==> config.mk <==
export PLATFORM = ihp-sg13g2
export DESIGN_NAME = mem_load_unit
export DESIGN_NICKNAME = d
export VERILOG_FILES = /design/src/rtl/mem_load_unit.sv
export SDC_FILE = /design/constraint.sdc
export NUM_CORES = 1
export LEC_CHECK = 0
export BUFFER_PORTS_ARGS = -buffer_cell sg13g2_buf_2
export CORE_MARGIN = 30
export CORE_UTILIZATION = 44
export DETAILED_ROUTE_END_ITERATION = 16
export GPL_ROUTABILITY_DRIVEN = 1
export PLACE_DENSITY = 0.71
export SLEW_MARGIN = 20
export SYNTH_ARGS = -nofsm -noshare
export SYNTH_HDL_FRONTEND = slang
export SYNTH_SLANG_ARGS = --single-unit
==> constraint.sdc <==
create_clock -name clk -period 3.1 [get_ports clk]
set_input_delay 0.62 -clock clk [delete_from_list [all_inputs] [get_ports clk]]
set_output_delay 0.62 -clock clk [all_outputs]
set_load 0.02 [all_outputs]
==> src/rtl/mem_load_unit.sv <==
// Load unit: byte/half/word loads from a word-wide data memory with sign/zero extension.
// Optional MISALIGNED_LOAD_EN: word-crossing loads take two reads instead of faulting.
module mem_load_unit #(
    parameter int unsigned MEM_WORDS = 256
) (
    input  logic        clk,
    input  logic        rst,
    input  logic        req_valid,
    output logic        req_ready,
    input  logic [31:0] req_addr,
    input  logic [1:0]  req_width,
    input  logic        req_unsigned,
    output logic        mem_rd_en,
    output logic [29:0] mem_rd_idx,
    input  logic [31:0] mem_rd_data,
    output logic        rsp_valid,
    input  logic        rsp_ready,
    output logic [31:0] rsp_data,
    output logic        rsp_fault
);

    localparam int unsigned IDX_W = 30;

    localparam logic [1:0] W_BYTE = 2'b00;
    localparam logic [1:0] W_HALF = 2'b01;
    localparam logic [1:0] W_WORD = 2'b10;
    localparam logic [1:0] W_RSVD = 2'b11;

    typedef enum logic [2:0] {
        IDLE = 3'd0,
        REQ0 = 3'd1,
        CAP0 = 3'd2,
`ifdef MISALIGNED_LOAD_EN
        CAP1 = 3'd4,
`endif
        RSP  = 3'd3
    } state_t;

    state_t            state_q, state_n;
    logic [1:0]        off_q;
    logic [1:0]        width_q;
    logic              uns_q;
    logic              accept_c;
    logic              req_fault_c;
    logic              crossing_c;

    logic              req_ready_n;
    logic              mem_rd_en_n;
    logic [IDX_W-1:0]  mem_rd_idx_n;
    logic              rsp_valid_n;
    logic [31:0]       rsp_data_n;
    logic              rsp_fault_n;

`ifdef MISALIGNED_LOAD_EN
    logic [31:0]       lo_q, lo_n;
`endif

    function automatic logic [IDX_W-1:0] word_idx(input logic [31:0] a);
        return a[31:2] % IDX_W'(MEM_WORDS);
    endfunction

    function automatic logic [IDX_W-1:0] next_idx(input logic [IDX_W-1:0] idx);
        return (idx == IDX_W'(MEM_WORDS - 1)) ? '0 : idx + IDX_W'(1);
    endfunction

    // Little-endian pick from {hi,lo} starting at the byte offset, then extend.
    function automatic logic [31:0] extract(input logic [63:0] pair, input logic [1:0] off,
                                            input logic [1:0] w, input logic u);
        logic [31:0] sh;
        sh = 32'(pair >> {off, 3'b000});
        case (w)
            W_BYTE:  return u ? {24'h0, sh[7:0]} : {{24{sh[7]}}, sh[7:0]};
            W_HALF:  return u ? {16'h0, sh[15:0]} : {{16{sh[15]}}, sh[15:0]};
            default: return sh;
        endcase
    endfunction

    assign accept_c = req_valid && req_ready;

`ifdef MISALIGNED_LOAD_EN
    assign req_fault_c = (req_width == W_RSVD);
    assign crossing_c  = ((width_q == W_WORD) && (off_q != 2'b00)) ||
                         ((width_q == W_HALF) && (off_q == 2'b11));
`else
    assign req_fault_c = (req_width == W_RSVD) ||
                         ((req_width == W_HALF) && req_addr[0]) ||
                         ((req_width == W_WORD) && (req_addr[1:0] != 2'b00));
    assign crossing_c  = 1'b0;
`endif

    // Next state and next values of every registered output.
    always_comb begin
        state_n      = state_q;
        req_ready_n  = req_ready;
        mem_rd_en_n  = 1'b0;
        mem_rd_idx_n = mem_rd_idx;
        rsp_valid_n  = rsp_valid;
        rsp_data_n   = rsp_data;
        rsp_fault_n  = rsp_fault;
`ifdef MISALIGNED_LOAD_EN
        lo_n         = lo_q;
`endif
        case (state_q)
            IDLE: begin
                if (accept_c) begin
                    req_ready_n = 1'b0;
                    if (req_fault_c) begin
                        state_n     = RSP;
                        rsp_valid_n = 1'b1;
                        rsp_fault_n = 1'b1;
                        rsp_data_n  = 32'h0;
                    end else begin
                        state_n      = REQ0;
                        mem_rd_en_n  = 1'b1;
                        mem_rd_idx_n = word_idx(req_addr);
                    end
                end
            end
            REQ0: begin
                state_n = CAP0;
                // Second read is strobed during CAP0 for word-crossing accesses.
                if (crossing_c) begin
                    mem_rd_en_n  = 1'b1;
                    mem_rd_idx_n = next_idx(mem_rd_idx);
                end
            end
            CAP0: begin
`ifdef MISALIGNED_LOAD_EN
                lo_n = mem_rd_data;
                if (crossing_c) begin
                    state_n = CAP1;
                end else begin
                    state_n     = RSP;
                    rsp_valid_n = 1'b1;
                    rsp_fault_n = 1'b0;
                    rsp_data_n  = extract({32'h0, mem_rd_data}, off_q, width_q, uns_q);
                end
`else
                state_n     = RSP;
                rsp_valid_n = 1'b1;
                rsp_fault_n = 1'b0;
                rsp_data_n  = extract({32'h0, mem_rd_data}, off_q, width_q, uns_q);
`endif
            end
`ifdef MISALIGNED_LOAD_EN
            CAP1: begin
                state_n     = RSP;
                rsp_valid_n = 1'b1;
                rsp_fault_n = 1'b0;
                rsp_data_n  = extract({mem_rd_data, lo_q}, off_q, width_q, uns_q);
            end
`endif
            RSP: begin
                if (rsp_ready) begin
                    state_n     = IDLE;
                    rsp_valid_n = 1'b0;
                    req_ready_n = 1'b1;
                end
            end
            default: begin
                state_n     = IDLE;
                req_ready_n = 1'b1;
                rsp_valid_n = 1'b0;
            end
        endcase
    end

    // State, request fields and registered outputs.
    always_ff @(posedge clk) begin
        if (rst) begin
            state_q    <= IDLE;
            off_q      <= 2'b00;
            width_q    <= 2'b00;
            uns_q      <= 1'b0;
            req_ready  <= 1'b1;
            mem_rd_en  <= 1'b0;
            mem_rd_idx <= '0;
            rsp_valid  <= 1'b0;
            rsp_data   <= 32'h0;
            rsp_fault  <= 1'b0;
`ifdef MISALIGNED_LOAD_EN
            lo_q       <= 32'h0;
`endif
        end else begin
            state_q    <= state_n;
            req_ready  <= req_ready_n;
            mem_rd_en  <= mem_rd_en_n;
            mem_rd_idx <= mem_rd_idx_n;
            rsp_valid  <= rsp_valid_n;
            rsp_data   <= rsp_data_n;
            rsp_fault  <= rsp_fault_n;
`ifdef MISALIGNED_LOAD_EN
            lo_q       <= lo_n;
`endif
            if (accept_c) begin
                off_q   <= req_addr[1:0];
                width_q <= req_width;
                uns_q   <= req_unsigned;
            end
        end
    end

endmodule

; ---- Word level (Yosys, flattened, before mapping)
; Index checks and enable logic that the tools add are counted.
[word_totals]
regBits = 52
output_inout_bits = 66
elab_cells = 61
[classes]
eq_ne = 10
n_shift = 1
mux = 19
n_bitwise = 5
n_reduce_logical = 16
[op_table]
columns = cell, count
row1 = $mux W32, 4
row2 = $pmux W32 S2, 2
row3 = $shr A32 B5 Y32, 1
row4 = $pmux W3 S4, 1
row5 = $reduce_and A3 Y1, 3
row6 = $eq A3 B2 Y1 const B, 2
row7 = $mux W1, 6
row8 = $mux W3, 2
row9 = $ne A2 B2 Y1 const B, 3
row10 = $not A1 Y1, 5
row11 = $eq A2 B1 Y1 const B, 2
row12 = $eq A2 B2 Y1 const B, 2
row13 = $pmux W1 S4, 1
row14 = $reduce_and A4 Y1, 1
row15 = $reduce_bool A2 Y1, 2
row16 = $eq A3 B1 Y1 const B, 1
row17 = $logic_and A1 B1 Y1, 3
row18 = $logic_not A3 Y1, 1
row19 = $pmux W1 S3, 1
row20 = $reduce_or A3 Y1, 1
row21 = $logic_not A2 Y1, 1
row22 = $logic_or A1 B1 Y1, 2
row23 = $mux W2, 1
row24 = $pmux W1 S2, 1
row25 = 2 further kinds, 2

; ---- Logic depth before layout (Yosys ltp)
; Gate-level depths: netlist (run 1).
[depth]
ltp_word = 7
mapped_depth = 7
ltp_nobuf = 4

; ---- Worst setup path after synthesis (run 1)
; OpenSTA, ideal clock, no wires.
[synth_path]
kind = input to register
from = input req_addr[0]
to = register rsp_data[0]
arrival_ns = 1.220
required_ns = 2.981
path_slack_ns = 1.761
path_stages = 6
n_path_buf = 2
cell_sequence = a21oi_2 -> or4_1 -> buf_4 -> and2_1 -> buf_4 -> a21o_1
[synth_between]
elab_chain_cells = 5
word_cells_on_any_way = 7
classes_between = eq/ne: 1 / reduce/logical: 6
[synth_rtl]
columns = element, line_no
row1 = "start, declared", 10  ; input logic [31:0] req_addr,
row2 = $reduce_bool A2 Y1 or $logic_and A1 B1 Y1 (tied branches), "87, 86"
row3 = $logic_and A1 B1 Y1 or $logic_or A1 B1 Y1 (tied branches), "87, 85"
row4 = $logic_or A1 B1 Y1 (*), 86  ; ((req_width == W_HALF) && req_addr[0]) ||
row5 = $ne A2 B2 Y1 (no line) (*), n/a
row6 = $reduce_and A3 Y1 (no line) (*), n/a
row7 = "end signal, assigned", 190  ; rsp_data <= rsp_data_n;
row8 = "end, declared", 18  ; output logic [31:0] rsp_data,
; Mark *: on every way between the ends. The rest lies on a longest branch, timed or not.
; A chain may end at the register's enable or synchronous reset.

==> metrics.cfg, run 1 <==
[pwr]
power.density_nw_per_um2 = 233
total_leakage_power_nw = 332
vdd.ir_drop.worst_mv = 2.10
finalPower_mw = 1.49

[global_routing]
antenna_found_initial = 0
grt_pass1_wl_um = 18700
grtUsageTotal = 0.0603
grt_max_degree = 9
grt_pass1_vias = 2691
overflow = 0

[yosys]
yosys.area.top_type = dfrbpq_1
synthTopCellsByArea = dfrbpq_1 (48%), nand3_1 (8.6%), mux2_1 (8.1%), nand2_1 (4.1%), buf_1 (3.5%)
ys_seq_area_frac = 0.485
yosys.area.top_type_share = 0.485
syn-cell-area_um2 = 5160
yosys_warnings = 1
netlist_instances = 311
netlist-cell-type-count = 32
syn_area_per_cell_um2 = 16.6
ys_ff_latch = 51
postSynth.topFlopCell = dfrbpq_1

[clock_tree]
htreeDepth = 3
clk_pin_slew_worst_paths_ns = 0.05
ctsResizeCount = 0
cts_hold_buf = 0
cts_made_buffers = 9
insertion_delay_ns = 0.24
cts_root_buf = buf_4
cts_tree = done
cts_buffer_depth = 2
post-cts-setup-buffers = 0
cts.sinks = 51

[floorplan]
die_area_um2 = 28300
tap_cells = 0
floorplan.rows = 28
ioPinCount = 137
die_w_um = 168
start_util = 0.451
die_y_um = 168
core_area_um2 = 11400

[worst_setup_path]
ff2ff_setup_slack_ns = 1.72
crit_required_ns = 3.21
cp_max_fo = 8
reg2reg_to = rsp_data[13]
worstPathArrival_ns = 1.56
startpoint = rst
crit_end = rsp_data[29]
r2r.worst_path.cells = 6
crit_type = in2reg
cp-end-kind = flop
worstSetupStartpointType = primary input
r2r_start = off_q[0]

[place]
io_buffers = 92
routabilityCongestion = 0.580
dpl_cell_area_um2 = 6250
pre_cts_ws_ns = 1.41
dp_hpwl_um = 11000

[cells_and_area]
area_growth_pct = 24.2
antenna_cells = 0
drive_above_1_share = 0.238
final_common_cell = buf_2
fin_nets = 535
finalInstanceArea_um2 = 6400
n_fill_cell = 695
final_cell_mix = buf_2 (92), dfrbpq_1 (51), tiehi (51)

[routing]
wl_um = 13000
drt-initial-drc-count = 161
via_count = 2558
wl_metal2_um = 6680
dr_wl_metal4_um = 261
drt_pass1_iterations = 4
ant_nets = 0
wl_metal3_um = 6020
drc = 0
via_per_inst = 5.48
wl_per_cell_um = 27.8

[sta]
setup_tns_ns = 0
period_needed_ns = 1.45
fanout_violations = 0
rsz0062_at_grt = false
hold_ws_ns = 0.297
setup_viol = 0
tightest_slew_ns = 0.342
setup_ws_ns = 1.65
min_period_over_period = 0.467
fin_skew_ns = 0.00699
clock.fmax_mhz = 691
finalMaxSlewViolations = 0
hold_violations = 0
slew_headroom = 0.864

[status]
run_status = finished clean

[hold_path]
hold_class = reg2reg

[flow_run]
cap_violations = 0

## where the power goes
part | internal [mW] | switching (mW)
Combinational | 0.0991 | 0.154
Clock | 0.112 | 0.148
Sequential | 0.959 | 0.0223
Total | 1.17 | 0.324
## cell type report
cell class / count / area, µm² / area share
inverters: 5 / 27.2 / 0.00425
multi-input cells: 211 / 2200 / 0.344
repair buffers: 113 / 987 / 0.154
flip-flops and latches: 51 / 2500 / 0.390
tie cells: 73 / 530 / 0.0827
clock inverters: 5 / 27.2 / 0.00425
clock buffers: 9 / 131 / 0.0204
## kinds of logic (layout without fill, tap and decap cells)
logic type / after synthesis / in the layout / share of synthesized area
multiplexers: 24 / 24 / 0.0883
buffers and inverters: 47 / 132 / 0.0852
other: 2 / 73 / 0.00281
AND/OR/NAND/NOR: 133 / 133 / 0.229
AO/OA/AOI/OAI: 54 / 54 / 0.110
flip-flops: 51 / 51 / 0.485
## worst max-delay path, stage by stage
cell     delay (ns)
buf_2          0.10
inv_1          0.11
and2_1         0.18
buf_1          0.19
buf_1          0.19
nand3_1        0.12
nand3_1        0.06
## registers in the layout, indices dropped and copies added (netlist names)
register	count
rsp_valid	1
off_q	2
state_q	2
mem_rd_en	1
width_q	2
mem_rd_idx	8
rsp_fault	1
uns_q	1
req_ready	1
rsp_data	32
## worst min-delay path by stage
| stage | startpoint | to | slack (ns) | cells after the start |
|---|---|---|---|---|
| final | rsp_data[12] | rsp_data[12] | 0.30 | 2 |
| after floorplan | uns_q | uns_q | 0.29 | 2 |
| after detailed placement | rsp_data[12] | rsp_data[12] | 0.28 | 2 |
| after global placement | rsp_data[10] | rsp_data[10] | 0.28 | 2 |
| after CTS | rsp_data[12] | rsp_data[12] | 0.30 | 2 |
| after global routing | rsp_data[12] | rsp_data[12] | 0.31 | 2 |
## metal layers
layer   up-vias  global-route usage  part of all wire
Metal5        -                   0                 0
Metal4        0                   0             0.020
Metal3       44               0.102              0.46
Metal2     1172               0.144              0.52
Metal1     1342                   -                 -
## stage by stage
step	utilization	cells
6_report	0.560	467
5_1_grt	0.560	467
4_1_cts	0.560	467
3_5_place_dp	0.547	453
3_3_place_gp	0.547	453
2_1_floorplan	-	382
## synth_stat cells, types with 2 or more instances
cell      count
nand3_1      49
buf_4         6
inv_1         5
nand2_1      29
nand2_2       2
buf_8         3
and2_1        6
nand2b_1      5
a21o_1        8
o21ai_1      18
a21oi_1      18
buf_1        25
or2_1         2
nor2b_1       2
dfrbpq_1     51
nor2_1       19
mux2_1       23
nor3_1        9
nand2b_2      2
nor3_2        3
a221oi_1      8
buf_2         8
No activity file was read; power rests on OpenSTA's default activity.
==> run 2: changes to the inputs <==
Settings changed: PLACE_DENSITY 0.71 to 0.74.
Clock period 3.1 ns to 1.3 ns, I/O delays scaled along.
==> run 2 against run 1 <==
Sequential cell count unchanged. Sequential power up 140%. Clock skew down 0.0030 ns. Non-clock buffer count up 10. Largest power group unchanged. Final area up 1.5%. Sequential share of layout area down 0.58 points. Wire length up 3.1%.
==> metrics.cfg, run 2 (synthesized netlist as in run 1, its figures left out) <==
[status]
run_status = finished clean

[sta]
fanout_violations = 0
clock.fmax_mhz = 832
period_needed_ns = 1.20
finalMaxSlewViolations = 0
tightest_slew_ns = 0.281
min_period_over_period = 0.924
setup_tns_ns = 0
hold_ws_ns = 0.193
hold_violations = 0
slew_headroom = 0.888
setup_viol = 0
fin_skew_ns = 0.00403
rsz0062_at_grt = false

[routing]
via_per_inst = 5.41
wl_um = 13400
drt_pass1_iterations = 4
wl_per_cell_um = 28.0
via_count = 2581
drc = 0
drt-initial-drc-count = 170
ant_nets = 0

[cells_and_area]
regMostFlops = rsp_data
final_cell_mix = buf_2 (96), dfrbpq_1 (51), tiehi (51)
final_common_cell = buf_2
largest_reg_flops = 32
drive_above_1_share = 0.243
top_regs = rsp_data: 32 flops, mem_rd_idx: 8 flops
antenna_cells = 0
n_fill_cell = 649
area_growth_pct = 26.1
fin_nets = 545

[clock_tree]
cts_tree = done
post-cts-setup-buffers = 0
cts_hold_buf = 0
cts_root_buf = buf_4
ctsResizeCount = 0
insertion_delay_ns = 0.23
htreeDepth = 3
clk_pin_slew_worst_paths_ns = 0.05
cts_buffer_depth = 2
cts.sinks = 51
cts_made_buffers = 9

[pwr]
power.density_nw_per_um2 = 551
total_leakage_power_nw = 335
vdd.ir_drop.worst_mv = 5.50

[worst_setup_path]
cp-end-kind = flop
cp_max_fo = 8
worstPathArrival_ns = 1.31
crit_required_ns = 1.41
crit_type = reg2reg
worstSetupStartpointType = flop

[floorplan]
die_area_um2 = 28300
start_util = 0.451
ioPinCount = 137
die_w_um = 168
core_area_um2 = 11400
floorplan.rows = 28
die_y_um = 168
tap_cells = 0

[hold_path]
hold_class = in2reg

[global_routing]
grt_pass1_wl_um = 19100
grt_pass1_vias = 2656
grt_max_degree = 9
antenna_found_initial = 0
overflow = 0
grtUsageTotal = 0.0622

[place]
routabilityCongestion = 0.557
dp_hpwl_um = 11400
io_buffers = 92

[flow_run]
cap_violations = 0

[run 2: area by class of cell]
| class | instances | area, µm² | share of cell area |
|---|---|---|---|
| Clock inverter | 5 | 27.2 | 0.00419 |
| Timing Repair Buffer | 123 | 1080 | 0.167 |
| Inverter | 5 | 27.2 | 0.00419 |
| Tie cell | 73 | 530 | 0.0815 |
| Multi-Input combinational cell | 211 | 2200 | 0.339 |
| Sequential cell | 51 | 2500 | 0.384 |
| Clock buffer | 9 | 131 | 0.0201 |
[run 2: per-stage QoR]
stage          total power, mW  cell area [µm²]  setup slack (ns)   util  instances
3_5_place_dp              2.99             6340            0.0761  0.555        463
4_1_cts                   3.61             6500             0.101  0.569        477
3_3_place_gp              2.98             6340             0.101  0.555        463
2_1_floorplan             2.77             5670             0.320      -        382
5_1_grt                   3.73             6500            0.0321  0.569        477
6_report                  3.58             6500            0.0984  0.569        477
[run 2: final timing paths]
| kind | start | endpoint | slack [ns] | cells after the start |
|---|---|---|---|---|
| setup reg to reg | off_q[0] | rsp_data[31] | 0.1 | 5 |
| setup / recovery | off_q[0] | rsp_data[31] | 0.1 | 5 |
| hold reg to reg | rsp_data[15] | rsp_data[15] | 0.29 | 2 |
| hold / removal | req_unsigned | uns_q | 0.19 | 3 |
[run 2: layer usage]
| metal | vias to the layer above | global-route usage | routed length, µm |
|---|---|---|---|
| Metal5 | - | 0 | 18 |
| Metal4 | 2 | 0.000946 | 582 |
| Metal3 | 74 | 0.0980 | 5880 |
| Metal2 | 1139 | 0.157 | 6880 |
| Metal1 | 1366 | - | - |
[run 2: where the power goes]
part / internal [mW] / switching, mW
Sequential: 2.29 / 0.0538
Clock: 0.267 / 0.354
Combinational: 0.250 / 0.373
[run 2: critical path, stage by stage, from the launching register on]
cell and delay, ns:
dfrbpq_1 0.28, mux4_1 0.30, or2_1 0.12, nand4_1 0.07, buf_1 0.18, nand3_1 0.11
==> run 3: changes to the inputs <==
Settings changed: PLACE_DENSITY 0.74 to 0.77.
==> run 3 against run 2 <==
Setup slack gained 0.046 ns. Count of clock-buffer cells in the layout is the same. Maximum frequency grew 4.0%. Largest cell class unchanged. Combinational power is essentially flat. Clock power shrank 1%. Highest routed layer is now Metal4. Power shrank 0.15%. Sequential share of layout area grew 0.11 points. Worst hold slack lost 0.019 ns. Global-route usage grew 0.16 points.
==> metrics.cfg, run 3 (synthesized netlist as in run 1, its figures left out) <==
[status]
run_status = finished clean

[global_routing]
grtUsageTotal = 0.0638
grt_max_degree = 9
antenna_found_initial = 0
overflow = 0
grt_pass1_wl_um = 19700
grt_pass1_vias = 2681

[clock_tree]
insertion_delay_ns = 0.24
cts_buffer_depth = 2
cts_tree = done
cts_made_buffers = 9
htreeDepth = 3
cts.sinks = 51
cts_hold_buf = 0
post-cts-setup-buffers = 0
ctsResizeCount = 0
clk_pin_slew_worst_paths_ns = 0.05
cts_root_buf = buf_4

[routing]
via_per_inst = 5.33
dr_wl_metal4_um = 311
wl_metal2_um = 6910
wl_um = 13400
wl_per_cell_um = 28.3
ant_nets = 0
wl_metal3_um = 6170
drt-initial-drc-count = 122
drc = 0
via_count = 2522
drt_pass1_iterations = 4

[pwr]
p_switching_mw = 0.776
power.density_nw_per_um2 = 552
p_int_mw = 2.80
clock_power_share = 0.172
pwr-share-comb = 0.174
total_leakage_power_nw = 335
finalPower_mw = 3.58
swShare = 0.217
seqPwrFrac = 0.655
vdd.ir_drop.worst_mv = 5.95

[worst_setup_path]
reg2reg_to = rsp_data[2]
slowest_stage = dfrbpq_1
r2r.worst_path.cells = 5
cpMostUsedCell = nand2b_2
worstSetupStartpointType = flop
ff2ff_setup_slack_ns = 0.14
worstPathArrival_ns = 1.28
crit_type = reg2reg
slowest_delay_ns = 0.24
cp_max_fo = 7
cp_cell_sequence = nand2b_2 -> nand2b_2 -> buf_1 -> nor3_1 -> a21o_1
cp-end-kind = flop
path_delay_family = simple AND/OR/NAND/NOR gates
path_buf_inv = 1
crit_required_ns = 1.42
r2r_start = state_q[0]

[sta]
setup_tns_ns = 0
setup_viol = 0
hold_ws_ns = 0.174
finalMaxSlewViolations = 0
hold_violations = 0
min_period_over_period = 0.889
setup_ws_ns = 0.144
rsz0062_at_grt = false
fanout_violations = 0
slew_headroom = 0.896
clock.fmax_mhz = 865
tightest_slew_ns = 0.260
period_needed_ns = 1.16
fin_skew_ns = 0.00471

[cells_and_area]
fin_nets = 541
finalInstanceArea_um2 = 6480
final_cell_mix = buf_2 (99), dfrbpq_1 (51), tiehi (51)
post-route-util = 0.567
largest_reg_flops = 32
top_regs = rsp_data: 32 flops, mem_rd_idx: 8 flops
area_growth_pct = 25.7
drive_above_1_share = 0.256
antenna_cells = 0
regMostFlops = rsp_data
fin_cells = 473
final_common_cell = buf_2

[floorplan]
die_y_um = 168
ioPinCount = 137
die_w_um = 168
core_area_um2 = 11400
tap_cells = 0
start_util = 0.451
floorplan.rows = 28
die_area_um2 = 28300

[hold_path]
hold_end = mem_rd_idx[2]
whs_path_depth = 2
hold_class = in2reg
min_from = rst

[place]
dp_hpwl_um = 11600
io_buffers = 92
dpl_cell_area_um2 = 6330
routabilityCongestion = 0.563
placed_cells = 459
pre_cts_ws_ns = 0.0958

[flow_run]
cap_violations = 0

==> run 3: worst max-delay path by stage <==
stage	cells after the start	slack [ns]	end	start
3_5_place_dp	7	0.1	rsp_data[28]	req_addr[0]
3_3_place_gp	6	0.12	rsp_data[16]	mem_rd_data[31]
6_report	5	0.14	rsp_data[2]	state_q[0]
5_1_grt	5	0.05	rsp_data[2]	state_q[0]
4_1_cts	6	0.14	rsp_data[4]	off_q[1]
2_1_floorplan	6	0.32	rsp_data[0]	req_ready
==> run 3: power groups by stage <==
stage | Sequential, mW | Combinational, mW | Clock (mW)
after floorplan | 2.42 | 0.351 | 0
after global placement | 2.37 | 0.607 | 0
after detailed placement | 2.37 | 0.619 | 0
after CTS | 2.34 | 0.621 | 0.631
after global routing | 2.35 | 0.683 | 0.694
final | 2.34 | 0.621 | 0.615
==> run 3: area by class of cell <==
class,instances,area (µm²)
timing repair buffer,119,1070
clock buffer,9,131
clock inverter,5,27.2
tie,73,530
sequential,51,2500
inverter,5,27.2
multi-input combinational,211,2200
fill,666,4950
==> run 3: metal layers <==
layer,track usage,part of all wire,vias up
Metal1,-,-,1349
Metal2,0.159,0.52,1106
Metal3,0.101,0.46,67
Metal4,0.00205,0.023,0
Metal5,0,0,-
